$ cat src/rtl/tensor_stream_flattener.sv
// Buffers one W x H x C tensor and streams it LANES elements per beat,
// in either storage order or channel-major order.
module tensor_stream_flattener #(
    parameter int WIDTH     = 4,
    parameter int HEIGHT    = 4,
    parameter int CHANNEL   = 3,
    parameter int DATA_SIZE = 16,
    parameter int LANES     = 1
) (
    input  logic                                          clk,
    input  logic                                          rst,
    input  logic                                          s_valid,
    output logic                                          s_ready,
    input  logic [WIDTH*HEIGHT*CHANNEL*DATA_SIZE-1:0]     s_data,
    input  logic                                          s_order,
    output logic                                          m_valid,
    input  logic                                          m_ready,
    output logic [LANES*DATA_SIZE-1:0]                    m_data,
    output logic                                          m_last,
    output logic [$clog2(WIDTH*HEIGHT*CHANNEL)-1:0]       m_index
);

    localparam int N  = WIDTH * HEIGHT * CHANNEL;
    localparam int IW = $clog2(N);
    localparam int WW = (WIDTH > 1) ? $clog2(WIDTH) : 1;
    localparam int HW = (HEIGHT > 1) ? $clog2(HEIGHT) : 1;
    localparam int CW = (CHANNEL > 1) ? $clog2(CHANNEL) : 1;

    localparam logic [WW-1:0] W_MAX  = WW'(WIDTH - 1);
    localparam logic [HW-1:0] H_MAX  = HW'(HEIGHT - 1);
    localparam logic [HW-1:0] H_LAST = HW'(HEIGHT - LANES);
    localparam logic [HW-1:0] H_STEP = HW'(LANES);
    localparam logic [CW-1:0] C_MAX  = CW'(CHANNEL - 1);
    localparam logic [CW-1:0] C_LAST = CW'(CHANNEL - LANES);
    localparam logic [CW-1:0] C_STEP = CW'(LANES);
    localparam logic          ONE_BEAT = (N == LANES);

    if ((HEIGHT % LANES) != 0 || (CHANNEL % LANES) != 0) begin : g_bad_lanes
        $error("LANES must divide both HEIGHT and CHANNEL");
    end

    typedef enum logic {
        IDLE,
        STREAM
    } state_t;

    state_t state_q, state_d;

    logic [DATA_SIZE-1:0] buf_q [N];
    logic                 order_q;
    logic [WW-1:0]        w_q, w_d;
    logic [HW-1:0]        h_q, h_d;
    logic [CW-1:0]        c_q, c_d;
    logic                 out_hs;
    logic                 take;
    logic                 last_next;

    logic [LANES*DATA_SIZE-1:0] first_data;
    logic [LANES*DATA_SIZE-1:0] next_data;

    assign m_valid = (state_q == STREAM);

    always_comb begin
        state_d = state_q;
        out_hs  = m_valid && m_ready;
        s_ready = (state_q == IDLE) || (out_hs && m_last);
        take    = s_valid && s_ready;
        unique case (state_q)
            IDLE:    if (s_valid) state_d = STREAM;
            STREAM:  if (out_hs && m_last && !s_valid) state_d = IDLE;
            default: state_d = IDLE;
        endcase
    end

    // Innermost counter steps by LANES; outer counters step by one.
    always_comb begin
        w_d = w_q;
        h_d = h_q;
        c_d = c_q;
        if (!order_q) begin
            if (c_q == C_LAST) begin
                c_d = '0;
                if (h_q == H_MAX) begin
                    h_d = '0;
                    w_d = w_q + WW'(1);
                end else begin
                    h_d = h_q + HW'(1);
                end
            end else begin
                c_d = c_q + C_STEP;
            end
        end else begin
            if (h_q == H_LAST) begin
                h_d = '0;
                if (w_q == W_MAX) begin
                    w_d = '0;
                    c_d = c_q + CW'(1);
                end else begin
                    w_d = w_q + WW'(1);
                end
            end else begin
                h_d = h_q + H_STEP;
            end
        end
        last_next = order_q ? (c_d == C_MAX && w_d == W_MAX && h_d == H_LAST)
                            : (w_d == W_MAX && h_d == H_MAX && c_d == C_LAST);
    end

    for (genvar l = 0; l < LANES; l++) begin : g_lane
        logic [IW-1:0] idx;
        assign first_data[l*DATA_SIZE +: DATA_SIZE] = s_order
            ? s_data[l*CHANNEL*DATA_SIZE +: DATA_SIZE]
            : s_data[l*DATA_SIZE +: DATA_SIZE];
        assign idx = order_q
            ? IW'((int'(w_d) * HEIGHT + int'(h_d) + l) * CHANNEL + int'(c_d))
            : IW'((int'(w_d) * HEIGHT + int'(h_d)) * CHANNEL + int'(c_d) + l);
        assign next_data[l*DATA_SIZE +: DATA_SIZE] = buf_q[idx];
    end

    always_ff @(posedge clk) begin
        if (rst) begin
            state_q <= IDLE;
            order_q <= 1'b0;
            w_q     <= '0;
            h_q     <= '0;
            c_q     <= '0;
            m_data  <= '0;
            m_last  <= 1'b0;
            m_index <= '0;
        end else begin
            state_q <= state_d;
            if (take) begin
                order_q <= s_order;
                w_q     <= '0;
                h_q     <= '0;
                c_q     <= '0;
                m_data  <= first_data;
                m_last  <= ONE_BEAT;
                m_index <= '0;
            end else if (out_hs) begin
                if (m_last) begin
                    m_last <= 1'b0;
                end else begin
                    w_q     <= w_d;
                    h_q     <= h_d;
                    c_q     <= c_d;
                    m_data  <= next_data;
                    m_last  <= last_next;
                    m_index <= m_index + IW'(LANES);
                end
            end
        end
    end

    always_ff @(posedge clk) begin
        if (take) begin
            for (int e = 0; e < N; e++) begin
                buf_q[e] <= s_data[e*DATA_SIZE +: DATA_SIZE];
            end
        end
    end

endmodule

$ cat config.mk
export PLATFORM = asap7
export DESIGN_NAME = tensor_stream_flattener
export DESIGN_NICKNAME = d
export VERILOG_FILES = /design/src/rtl/tensor_stream_flattener.sv
export SDC_FILE = /design/constraint.sdc
export NUM_CORES = 1
export LEC_CHECK = 0
export ABC_CLOCK_PERIOD_IN_PS = 780
export BUFFER_PORTS_ARGS = -buffer_cell BUFx3_ASAP7_75t_R
export CORE_MARGIN = 1.5
export CORE_UTILIZATION = 45
export CORNER = WC
export CTS_CLUSTER_SIZE = 25
export DETAILED_ROUTE_END_ITERATION = 8
export GPL_ROUTABILITY_DRIVEN = 0
export PLACE_DENSITY = 0.68
export RECOVER_POWER = 100
export SLEW_MARGIN = 40
export SYNTH_ARGS = -nofsm -noshare
export SYNTH_HDL_FRONTEND = slang
export SYNTH_SLANG_ARGS = --single-unit
$ cat constraint.sdc
# times in ps, capacitances in fF
create_clock -name clk -period 780 [get_ports clk]
set_input_delay 156 -clock clk [delete_from_list [all_inputs] [get_ports clk]]
set_output_delay 156 -clock clk [all_outputs]
set_load 5 [all_outputs]
# --- Yosys cells after proc, flatten, opt, wreduce, memory -nomap -nowiden ---
# Memories as Yosys holds them, arrays and structs flattened.
# Cells that the tools add are included.
word_totals:
  ram_bits: 768
  ff_bits: 31
  latch_bits: 0
  romBits: 0
  output_inout_bits: 25
  in_bits: 773
  mem_count: 1
op_classes:
  reduce_logical: 14
  n_eq_ne: 7
  add_sub_neg: 6
  n_bitwise: 2
  div_mod_pow: 0
  mux: 22
  magnitude_cmp: 0
  n_mul: 1
  shifts: 0
memory_table:
  columns: ["name", "words", "word_bits", "read_ports", "rd_ports_with_merged_regs", "wr", "line", "rtl"]
  rows:
  - ["buf_q", 48, 16, 1, 0, 48, "49", "logic [DATA_SIZE-1:0] buf_q [N];"]
ops:
  columns: ["cell", "n"]
  rows:
  - ["2-to-1 mux 16 bit", 3]
  - ["2-to-1 mux 2 bit", 12]
  - ["equality test 2 bit, second input constant", 6]
  - ["logical AND 1 bit", 8]
  - ["adder 2 x 1 -> 2 bit, second input constant", 3]
  - ["adder 6 x 1 -> 6 bit, second input constant", 1]
  - ["adder 6 x 2 -> 6 bit", 1]
  - ["multiplier 5 x 2 -> 6 bit, second input constant", 1]
  - ["2-to-1 mux 1 bit", 6]
  - ["adder 4 x 2 -> 5 bit", 1]
  - ["AND reduction 2 bit", 2]
  - ["inequality test 2 x 1 -> 1 bit, second input constant", 1]
  - ["inverter 1 bit", 2]
  - ["case mux 1 bit (2 select lines)", 1]
  - ["nonzero test 2 bit", 1]
  - ["OR reduction 2 bit", 1]
  - ["logical NOT 1 bit", 1]
  - ["logical OR 1 bit", 1]

# --- Longest topological paths before layout ---
# Gate-level depths: netlist of run 1.
# An unclocked memory read counts as a cell.
depth:
  depth_word: 11
  depth_mapped: 16

# --- Least setup slack after synthesis of run 1 ---
# Ideal clock, no wire load.
synth_path:
  path_type: "register to register"
  start: "register h_q[1]"
  end: "register m_data[7]"
  arrival_ps: 874.2
  setup_slack_ps: -102.5
  path_stages_with_launch: 17
  path_buffers: 5
  setup_time_ps: 8.2
  path_cell_list: "DFFHQNx1 > BUFx3 > NOR2x1 > NAND2x1 > AND3x1 > INVx1 > FAx1 > INVx1 > BUFx2 > BUFx2 > BUFx2 > AND2x2 > AOI211x1 > AO32x1 > OA211x2 > OA211x2 > BUFx3"
synth_between:
  elab_chain_len: 11
  word_cells_on_any_way: 18
  cone_classes: "3 x add/sub; 1 x mul; 1 x eq/ne; 12 x mux; 1 x memory"
synth_rtl:
  columns: ["element", "line", "rtl"]
  rows:
  - ["from (decl)", "52", "logic [HW-1:0] h_q, h_d;"]
  - ["from (signal assigned)", "125", "h_q <= '0;"]
  - ["from (signal assigned)", "135", "h_q <= '0;"]
  - ["from (signal assigned)", "145", "h_q <= h_d;"]
  - ["adder 2 x 1 -> 2 bit / equality test 2 bit (equally long branches)", null, null]
  - ["2-to-1 mux 2 bit (on tied branches)", "83, 93", null]
  - ["2-to-1 mux 2 bit", "81", "if (c_q == C_LAST) begin"]
  - ["2-to-1 mux 2 bit", "80", "if (!order_q) begin"]
  - ["adder 4 x 2 -> 5 bit", "115, 116", null]
  - ["multiplier 5 x 2 -> 6 bit", "115, 116", null]
  - ["adder 6 x 2 -> 6 bit *", "115, 116", null]
  - ["memory (48 x 16 bit) *", null, null]
  - ["2-to-1 mux 16 bit *", "141", "if (m_last) begin"]
  - ["2-to-1 mux 16 bit *", "140", "end else if (out_hs) begin"]
  - ["2-to-1 mux 16 bit *", "132", "if (take) begin"]
  - ["to (signal assigned)", "137", "m_data <= first_data;"]
  - ["to (signal assigned)", "147", "m_data <= next_data;"]
  - ["to (decl)", "18", "output logic [LANES*DATA_SIZE-1:0] m_data,"]
# Mark *: on every way between the ends. The rest lies on a longest branch, timed or not. The select of a mux whose other input is x is not followed.
# A chain may end at the register's enable or synchronous reset.

# --- Worst setup path after layout of run 1 ---
layout_path:
  start: "register order_q"
  end: "register m_data[14]"
layout_between:
  elab_chain_len: 8
  word_cells_on_any_way: 10
  cone_classes: "2 x add/sub; 1 x mul; 6 x mux; 1 x memory"
layout_rtl:
  columns: ["element", "line", "rtl"]
  rows:
  - ["from (decl)", "50", "logic order_q;"]
  - ["from (signal assigned)", "133", "order_q <= s_order;"]
  - ["2-to-1 mux 2 bit", "80", null]
  - ["adder 4 x 2 -> 5 bit", "115, 116", null]
  - ["multiplier 5 x 2 -> 6 bit", "115, 116", null]
  - ["adder 6 x 2 -> 6 bit *", "115, 116", null]
  - ["memory (48 x 16 bit) *", null, null]
  - ["2-to-1 mux 16 bit *", "141", null]
  - ["2-to-1 mux 16 bit *", "140", null]
  - ["2-to-1 mux 16 bit *", "132", null]
# Marked as above.

==> metrics.yaml, run 1 <==
outcome: "finished with violations"
violations: "max-slew violations, negative setup slack"
p_leak_nw: 7730
grt.total_usage: 0.145
synthesis.area_per_instance_um2: 0.131
crit_path_buffers_inverters: 5
die_height_um: 37.5
clock-skew-final_ps: 19.7
grt.overflow.total: 0
holdWs_ps: 29.8
first_global_vias: 36600
design.final.nets: 5560
area_delta_synth_final_pct: 17.5
drive_gt1_frac: 0.326
tritoncts: "built"
drv.max_cap_violation_count: 0
finalHoldViolations: 0
timing.final.setup_violations: 30
worst-setup-path-type: "flip-flop to flip-flop"
insertion_delay_ps: 156
grt_first_pass_wirelength_um: 24400
synth_top_flop_cell: "DFFHQNx1_ASAP7_75t_R"
postLayoutSetupSlackWorst_ps: -50.9
detailedPlacementHpwl_um: 13900
placementRows: 127
utilization: 0.533
cts.hold.buffers_added: 0
report.power.total_mw: 2.63
slew_viol_final: 236
detail_route.drc_violations: 0
kind_of_capture_point_of_the_worst_setup_path: "flip-flop"
mappedNetlistNets: 4863
route.vias.total: 41900
highest_clock_rate_mhz: 1200
synth_warnings: 17
numCtsBuffers: 46
postPlaceCellArea_um2: 609
largest_net_degree_at_the_start_of_global_routing: 65
period_minus_slack_ps: 831
power-per-cell-area_mw_per_mm2: 4170
cts.clk_slew.worst_paths_ps: 25
worst_path_most_repeated_cell: "OA211x2_ASAP7_75t_R"
timing.critical_path.slowest_stage_cell: "DFFHQNx1_ASAP7_75t_R"
clk_path_buf_depth: 3
final_worst_path_cycle_share: 1.07
buffer_ports.inserted: 797
synthesis.area_um2: 537
synth-seq-cells: 799
firstDrtPassIters: 4
hold_class: "input pin to flip-flop"
initial_core_util: 0.454
routed_via_density: 8.15
fraction_of_synthesis_flops_using_an_asynchronous_set_or_reset_pin: 0
wirelength_um: 17800
power.ir.vdd_worst_uv: 1920
layout.filler_cells: 6268
dieWidth_um: 37.5
cp-start-kind: "flip-flop"
worst_max_slew_pin_slew_ps: 427
critical_path.cell_chain: "OA21x2 > OA31x2 > XNOR2x2 > INVx2 > FAx1 > BUFx3 > BUFx12f > INVx13 > BUFx4 > AND2x2 > AO221x1 > OA211x2 > NOR2x2 > AO221x1 > OA211x2 > OA211x2"
numClockSinks: 799
routed_wire_length_per_instance_um: 3.47
design.portCount: 798
antenna_left: 0
proportion_of_synthesized_chip_area_in_sequential_cells: 0.434
grt_setup_unrepaired: "yes"
final_cells: 5139
cells_after_synthesis: 4089
crit_arrival_ps: 952
design.die.area_mm2: 0.00141
timing.critical_path.max_delay_family: "compound AO/OA/AOI/OAI gates"
antenna_cells: 0
post_synth_num_cell_types: 41
finish.instance_area_um2: 631
cpPeakStageDelay_ps: 103
critical_path_required_ps: 901
crit_path_max_fanout: 9
dr.first_iter.drc_count: 1216
cts.root.buffer_cell: "BUFx8_ASAP7_75t_R"
core_area_mm2: 0.00118
numPlacedInstances: 5035
remaining_max_slew_budget_at_the_tightest_pin: -0.336
htree_num_levels: 2
==> sequential cells by signal, summed over array words and instances (netlist names) <==
signal	flops
m_last	1
m_data	16
m_index	6
m_valid	1
order_q	1
c_q	2
h_q	2
buf_q	768
w_q	2
==> layer usage <==
metal	vias to the layer above	wire, um	global-route usage
M7	-	0	0
M5	4	1090	0.0521
M3	3194	7850	0.271
M2	22500	6340	0.327
M6	0	5	0
M4	633	2560	0.0637
M1	15600	-	-
==> logic make-up (layout without fill, tap and decap cells) <==
logic type | after synthesis | count (layout) | synth area share
compound gates | 1479 | 1479 | 0.285
xor+xnor | 15 | 15 | 0.00451
fa+ha+maj | 1 | 1 | 0.000380
buf+inv | 490 | 1222 | 0.0625
flops | 799 | 799 | 0.434
simple gates | 1305 | 1305 | 0.214
==> worst register-to-register path, stage delays in order (launching register included) <==
cell	delay (ps)
DFFHQNx1_ASAP7_75t_R	103
OA21x2_ASAP7_75t_R	47
OA31x2_ASAP7_75t_R	45
XNOR2x2_ASAP7_75t_R	60
INVx2_ASAP7_75t_R	18
FAx1_ASAP7_75t_R	64
BUFx3_ASAP7_75t_R	46
BUFx12f_ASAP7_75t_R	37
INVx13_ASAP7_75t_R	18
BUFx4_ASAP7_75t_R	59
AND2x2_ASAP7_75t_R	34
AO221x1_ASAP7_75t_R	44
OA211x2_ASAP7_75t_R	60
NOR2x2_ASAP7_75t_R	21
AO221x1_ASAP7_75t_R	50
OA211x2_ASAP7_75t_R	53
OA211x2_ASAP7_75t_R	45
==> path summary, 6_finish.rpt <==
kind,to,from,slack (ps),cells past startpoint
worst max-delay path,m_data[14],order_q,-51,16
worst min-delay path,buf_q[14][1],s_data[225],30,2
worst max register to register,m_data[14],order_q,-51,16
worst min register to register,buf_q[0][8],buf_q[0][8],78,1
==> Yosys cell counts, drive strengths merged (7+ instances only) <==
library cell | number | share of area
OA21 | 98 | 0.019
NAND2 | 93 | 0.015
AOI211 | 86 | 0.028
DFFHQN | 799 | 0.43
NOR2 | 694 | 0.11
OR3 | 90 | 0.015
AOI22 | 8 | 0.0022
OAI22 | 32 | 0.0087
OA211 | 156 | 0.034
AND2 | 142 | 0.023
OA33 | 12 | 0.0033
OAI21 | 8 | 0.0017
OR4 | 10 | 0.0019
AOI21 | 9 | 0.0020
AO32 | 7 | 0.0015
BUF | 382 | 0.054
AO21 | 973 | 0.16
AO221 | 72 | 0.020
AND3 | 266 | 0.043
XNOR2 | 12 | 0.0036
OA31 | 10 | 0.0041
INV | 108 | 0.0089
==> power breakdown <==
group | switching (mW) | internal [mW] | leakage [nW]
logic | 0.299 | 0.363 | 4910
registers | 0.0991 | 1.13 | 2420
clock network | 0.353 | 0.372 | 396
==> metrics by stage <==
| step | setup TNS (ps) | worst slack (ps) |
|---|---|---|
| after floorplan | -911 | -65.5 |
| after global placement | -1004 | -68.7 |
| after detailed placement | -1038 | -70.7 |
| after CTS | -219 | -21.2 |
| after global routing | -1196 | -60.4 |
| final | -689 | -50.9 |
==> repair_timing <==
action / CTS / global route
hold endpoints to repair: 0 / 0
setup buffers: 7 / 3
cloned: 6 / 2
endpoints found under the setup margin: 16 / 16
pin swaps: 21 / 11
gates resized for setup: 60 / 6
==> placed cells by master (no fill, tap or decap), drive strengths merged, types with 3 or more instances in the layout <==
cell type	count
OA21	98
OA33	12
XOR2	3
DFFHQN	799
INV	122
NAND2	93
AND3	266
OA211	156
AND4	3
OAI21	8
BUF	1097
XNOR2	12
AO32	7
OA31	10
AND2	142
AND5	3
NOR2	694
AOI22	8
OAI22	32
CKINVDC	3
AO221	72
AOI211	86
OR2	3
AO21	973
OR3	90
AOI21	9
OR4	10
==> area by class of cell <==
class | instances | area, um^2 | share of cell area
timing repair buffer | 1030 | 92.8 | 0.147
clock buffer | 67 | 17.2 | 0.0273
tap | 318 | 9.27 | 0.0147
sequential | 799 | 233 | 0.369
multi-input combinational | 2800 | 271 | 0.430
inverter | 108 | 4.97 | 0.00788
timing repair inverter | 1 | 0.102 | 0.000162
clock inverter | 16 | 2.30 | 0.00365
No activity file was read; power rests on OpenSTA's default activity.
==> run 2, diff against run 1 <==
--- a/config.mk
+++ b/config.mk
@@ -13,6 +13,7 @@
 export CTS_CLUSTER_SIZE = 25
 export DETAILED_ROUTE_END_ITERATION = 8
 export GPL_ROUTABILITY_DRIVEN = 0
+export GPL_TIMING_DRIVEN = 0
 export PLACE_DENSITY = 0.68
 export RECOVER_POWER = 100
 export SLEW_MARGIN = 40
==> metrics.yaml, run 2 (synthesis results as in run 1) <==
outcome: "finished with violations"
violations: "negative setup slack"
fin_setup_tns_ps: -2043
biggestRegsByFlops: "buf_q: 768 flops, m_data: 16 flops, m_index: 6 flops"
crit_arrival_ps: 1045
period_minus_slack_ps: 922
worst_max_slew_pin_slew_ps: 147
holdWs_ps: 29.0
multi_input_area_um2: 271
ff_latch_area_um2: 233
crit_path_max_fanout: 5
p_leak_nw: 8160
numClockSinks: 799
drive_gt1_frac: 0.354
critical_path_required_ps: 903
number_of_flip_flops_under_the_largest_register_name: 768
power_frac_clock: 0.275
utilization: 0.548
first_global_vias: 39600
grt_setup_unrepaired: "yes"
postPlaceCellArea_um2: 617
routed_wire_length_per_instance_um: 4.18
timing.final.setup_violations: 16
cp-start-kind: "flip-flop"
antenna_left: 0
worst-setup-path-type: "flip-flop to flip-flop"
numCtsBuffers: 47
netSwitchingPower_mw: 0.797
initial_core_util: 0.454
antenna_cells: 0
clk_path_buf_depth: 3
route.vias.total: 46400
power.sequential.fraction: 0.458
cts.root.buffer_cell: "BUFx8_ASAP7_75t_R"
detailedPlacementHpwl_um: 18000
grt.overflow.total: 0
layout_commonest_cell: "AO21x1_ASAP7_75t_R"
layout.filler_cells: 6449
grt_first_pass_wirelength_um: 29200
dr.first_iter.drc_count: 1222
wirelength_um: 22300
buffer_ports.inserted: 797
design.portCount: 798
power-per-cell-area_mw_per_mm2: 4170
power.ir.vdd_worst_uv: 2010
highest_clock_rate_mhz: 1080
clock-skew-final_ps: 18.3
netSwitchingFraction: 0.295
largest_register: "buf_q"
remaining_max_slew_budget_at_the_tightest_pin: 0.542
whs_path_depth: 2
minimum_setup_slack_among_reg_to_reg_paths_ps: -142
hold_class: "input pin to flip-flop"
kind_of_capture_point_of_the_worst_setup_path: "flip-flop"
r2r.worst_path.cells: 19
htree_num_levels: 2
finalHoldViolations: 0
postLayoutSetupSlackWorst_ps: -142
cts.clk_slew.worst_paths_ps: 26
combPwrFrac: 0.267
area_delta_synth_final_pct: 20.8
layout.cells.most_common_list: "AO21x1_ASAP7_75t_R, BUFx3_ASAP7_75t_R, DFFHQNx1_ASAP7_75t_R"
detail_route.drc_violations: 0
insertion_delay_ps: 156
design.final.nets: 5764
drv.max_cap_violation_count: 0
routed_via_density: 8.68
design.die.area_mm2: 0.00141
finish.instance_area_um2: 648
die_height_um: 37.5
largest_net_degree_at_the_start_of_global_routing: 24
grt.total_usage: 0.182
placementRows: 127
p_int_mw: 1.90
tritoncts: "built"
final_worst_path_cycle_share: 1.18
firstDrtPassIters: 5
slew_viol_final: 0
core_area_mm2: 0.00118
dieWidth_um: 37.5
run 2: worst paths after layout:
kind | from | endpoint
min | s_data[237] | buf_q[14][13]
max | order_q | m_data[4]
max reg2reg | order_q | m_data[4]
min reg2reg | buf_q[0][8] | buf_q[0][8]
run 2: final cells by class:
type	instances	area share
plain buffers	375	0.0531
flip-flops and latches	799	0.359
well taps	318	0.0143
inverters	108	0.00756
repair buffers	859	0.117
clock buffers	67	0.0277
clock inverters	14	0.00250
multi-input cells	2800	0.419
run 2: repair_timing:
item,4_1_cts,5_1_grt
resized for setup,166,8
pin swaps,56,31
setup buffers,37,13
setup endpoints to repair,16,16
hold buffers,0,0
cloned,9,1
run 2: layer usage:
metal	track usage	routed length, um
M2	0.378	6980
M3	0.352	9990
M4	0.0889	3750
M5	0.0751	1590
M6	0	15
M7	0.00114	17
run 2: critical path, stage by stage, from the launching register on:
cell                  delay [ps]
DFFHQNx1_ASAP7_75t_R          96
BUFx6f_ASAP7_75t_R            39
BUFx6f_ASAP7_75t_R            26
OR4x1_ASAP7_75t_R             57
INVx1_ASAP7_75t_R             15
AO21x1_ASAP7_75t_R            34
NOR2x1_ASAP7_75t_R            27
FAx1_ASAP7_75t_R              84
BUFx3_ASAP7_75t_R             40
BUFx6f_ASAP7_75t_R            30
BUFx12f_ASAP7_75t_R           27
BUFx12f_ASAP7_75t_R           29
BUFx4_ASAP7_75t_R             45
AND2x2_ASAP7_75t_R            31
AO21x1_ASAP7_75t_R            34
OA211x2_ASAP7_75t_R           49
OR3x1_ASAP7_75t_R             61
OA211x2_ASAP7_75t_R           66
AOI211x1_ASAP7_75t_R          41
OA211x2_ASAP7_75t_R           54
run 2: power by group through the flow:
stage / sequential [mW] / clock [mW] / combinational [mW]
after global routing: 1.24 / 0.765 / 0.739
after detailed placement: 1.26 / 0 / 0.690
final: 1.24 / 0.744 / 0.722
after global placement: 1.26 / 0 / 0.687
after CTS: 1.24 / 0.737 / 0.708
after floorplan: 1.24 / 0 / 0.503
run 2: metrics by stage:
stage	worst slack, ps	power (mW)	instances
after floorplan	-65.5	1.74	4089
after global placement	-290	1.95	5204
after detailed placement	-261	1.95	5207
after CTS	-119	2.68	5328
after global routing	-154	2.75	5340
final	-142	2.70	5340
==> run 3, diff against run 2 <==
--- a/config.mk
+++ b/config.mk
@@ -6,15 +6,15 @@
 export NUM_CORES = 1
 export LEC_CHECK = 0
 export ABC_CLOCK_PERIOD_IN_PS = 780
-export BUFFER_PORTS_ARGS = -buffer_cell BUFx3_ASAP7_75t_R
 export CORE_MARGIN = 1.5
 export CORE_UTILIZATION = 45
 export CORNER = WC
 export CTS_CLUSTER_SIZE = 25
 export DETAILED_ROUTE_END_ITERATION = 8
+export DONT_BUFFER_PORTS = 1
 export GPL_ROUTABILITY_DRIVEN = 0
 export GPL_TIMING_DRIVEN = 0
-export PLACE_DENSITY = 0.68
+export PLACE_DENSITY = 0.61
 export RECOVER_POWER = 100
 export SLEW_MARGIN = 40
 export SYNTH_ARGS = -nofsm -noshare
==> metrics.yaml, run 3 (synthesis results as in run 1) <==
finalHoldViolations: 0
die_height_um: 37.5
largest_register: "buf_q"
wirelength_um: 22200
layout_commonest_cell: "AO21x1_ASAP7_75t_R"
cts.root.buffer_cell: "BUFx8_ASAP7_75t_R"
power.ir.vdd_worst_uv: 1980
critical_path.reg2reg.endpoint: "m_data[10]"
violations: "negative setup slack"
placementRows: 127
crit_arrival_ps: 1045
slew_viol_final: 0
core_area_mm2: 0.00118
buffer_ports.inserted: 0
kind_of_capture_point_of_the_worst_setup_path: "flip-flop"
design.final.nets: 5511
r2r.worst_path.cells: 19
hold_class: "input pin to flip-flop"
postPlaceCellArea_um2: 547
holdCritStartpoint: "s_data[390]"
routed_via_density: 8.89
initial_core_util: 0.454
area_delta_synth_final_pct: 15.3
m3_wirelength_um: 9540
design.die.area_mm2: 0.00141
layout.filler_cells: 6350
clk_path_buf_depth: 3
htree_num_levels: 2
highest_clock_rate_mhz: 1090
biggestRegsByFlops: "buf_q: 768 flops, m_data: 16 flops, m_index: 6 flops"
m2_wirelength_um: 7120
grt.total_usage: 0.178
worst_r2r_startpoint: "order_q"
grt_first_pass_wirelength_um: 28100
detail_route.drc_violations: 0
route.vias.total: 45300
detailedPlacementHpwl_um: 17600
crit_path_max_fanout: 10
numClockSinks: 799
layout.cells.most_common_list: "AO21x1_ASAP7_75t_R, BUFx2_ASAP7_75t_R, DFFHQNx1_ASAP7_75t_R"
design.portCount: 798
number_of_flip_flops_under_the_largest_register_name: 768
dr.first_iter.drc_count: 1176
drv.max_cap_violation_count: 0
firstDrtPassIters: 8
remaining_max_slew_budget_at_the_tightest_pin: 0.571
first_global_vias: 35700
p_leak_nw: 7470
grt_setup_unrepaired: "yes"
whs_path_depth: 1
largest_net_degree_at_the_start_of_global_routing: 24
drive_gt1_frac: 0.319
outcome: "finished with violations"
power-per-cell-area_mw_per_mm2: 4400
cts.clk_slew.worst_paths_ps: 25
m4_length_um: 3540
minimum_setup_slack_among_reg_to_reg_paths_ps: -141
holdWs_ps: 8.49
period_minus_slack_ps: 921
clock-skew-final_ps: 17.3
worst_max_slew_pin_slew_ps: 137
critical_path_required_ps: 904
whs_endpoint: "buf_q[24][6]"
tritoncts: "built"
routed_wire_length_per_instance_um: 4.35
antenna_left: 0
antenna_cells: 0
grt.overflow.total: 0
finish.instance_area_um2: 619
ff_latch_area_um2: 233
cp-start-kind: "flip-flop"
timing.final.setup_violations: 16
multi_input_area_um2: 271
dieWidth_um: 37.5
numCtsBuffers: 47
postLayoutSetupSlackWorst_ps: -141
worst-setup-path-type: "flip-flop to flip-flop"
final_worst_path_cycle_share: 1.18
insertion_delay_ps: 156
-- run 3: cell type report --
cell class | instances | area share
Multi-Input combinational cell | 2800 | 0.438
Sequential cell | 799 | 0.376
Timing Repair Buffer | 603 | 0.0725
Buffer | 378 | 0.0543
Clock buffer | 75 | 0.0334
Tap cell | 318 | 0.0150
Inverter | 108 | 0.00782
Clock inverter | 11 | 0.00219
-- run 3: power by group --
group          switching [mW]  leakage [nW]  total, mW  internal, mW
Combinational           0.332          4590      0.680         0.344
Sequential              0.101          2420       1.24          1.13
Clock                   0.359           460      0.803         0.444
-- run 3: how the worst max path moves through the flow --
stage / start / to / slack (ps) / cells after the start
2_1_floorplan: order_q / m_data[11] / -66 / 16
3_3_place_gp: h_q[1] / m_data[5] / -278 / 16
3_5_place_dp: h_q[1] / m_data[1] / -254 / 18
4_1_cts: order_q / m_data[12] / -122 / 18
5_1_grt: order_q / m_data[11] / -152 / 20
6_report: order_q / m_data[10] / -141 / 19
-- run 3: metal layers --
metal / track usage / up-vias / share of wire
M1: - / 15500 / -
M2: 0.357 / 24400 / 0.32
M3: 0.309 / 4454 / 0.43
M4: 0.105 / 891 / 0.16
M5: 0.115 / 20 / 0.086
M6: 0.000220 / 6 / 0.00077
M7: 0.00213 / - / 0.00099
-- run 3: per-stage QoR --
stage                      util  TNS [ps]  total power, mW  std cells  setup WS [ps]
after floorplan               -      -911             1.74       4089          -65.5
after global placement    0.462     -4059             1.87       4407           -278
after detailed placement  0.463     -3638             1.87       4409           -254
after CTS                 0.492     -1756             2.66       4596           -122
after global routing      0.523     -2280             2.77       5092           -152
final                     0.523     -2107             2.72       5092           -141
-- run 3: critical path, stage by stage, from the launching register on --
cell and delay (ps):
DFFHQNx1_ASAP7_75t_R 99, BUFx6f_ASAP7_75t_R 40, BUFx6f_ASAP7_75t_R 27, OR4x1_ASAP7_75t_R 57
INVx1_ASAP7_75t_R 14, AO21x1_ASAP7_75t_R 33, NOR2x1_ASAP7_75t_R 27, FAx1_ASAP7_75t_R 96
BUFx3_ASAP7_75t_R 51, BUFx6f_ASAP7_75t_R 33, BUFx12f_ASAP7_75t_R 31, BUFx12f_ASAP7_75t_R 31
BUFx12f_ASAP7_75t_R 32, AND2x4_ASAP7_75t_R 29, AO21x1_ASAP7_75t_R 36, OA211x2_ASAP7_75t_R 49
OR3x1_ASAP7_75t_R 62, OA21x2_ASAP7_75t_R 41, AOI211x1_ASAP7_75t_R 38, OA31x2_ASAP7_75t_R 51
-- run 3: timing repair --
item,in CTS,in global routing
gates cloned,2,1
hold endpoints to repair,77,492
gates resized for setup,125,16
setup endpoints to repair,16,16
hold buffers,77,492
setup buffers,26,3
pin swaps,37,27
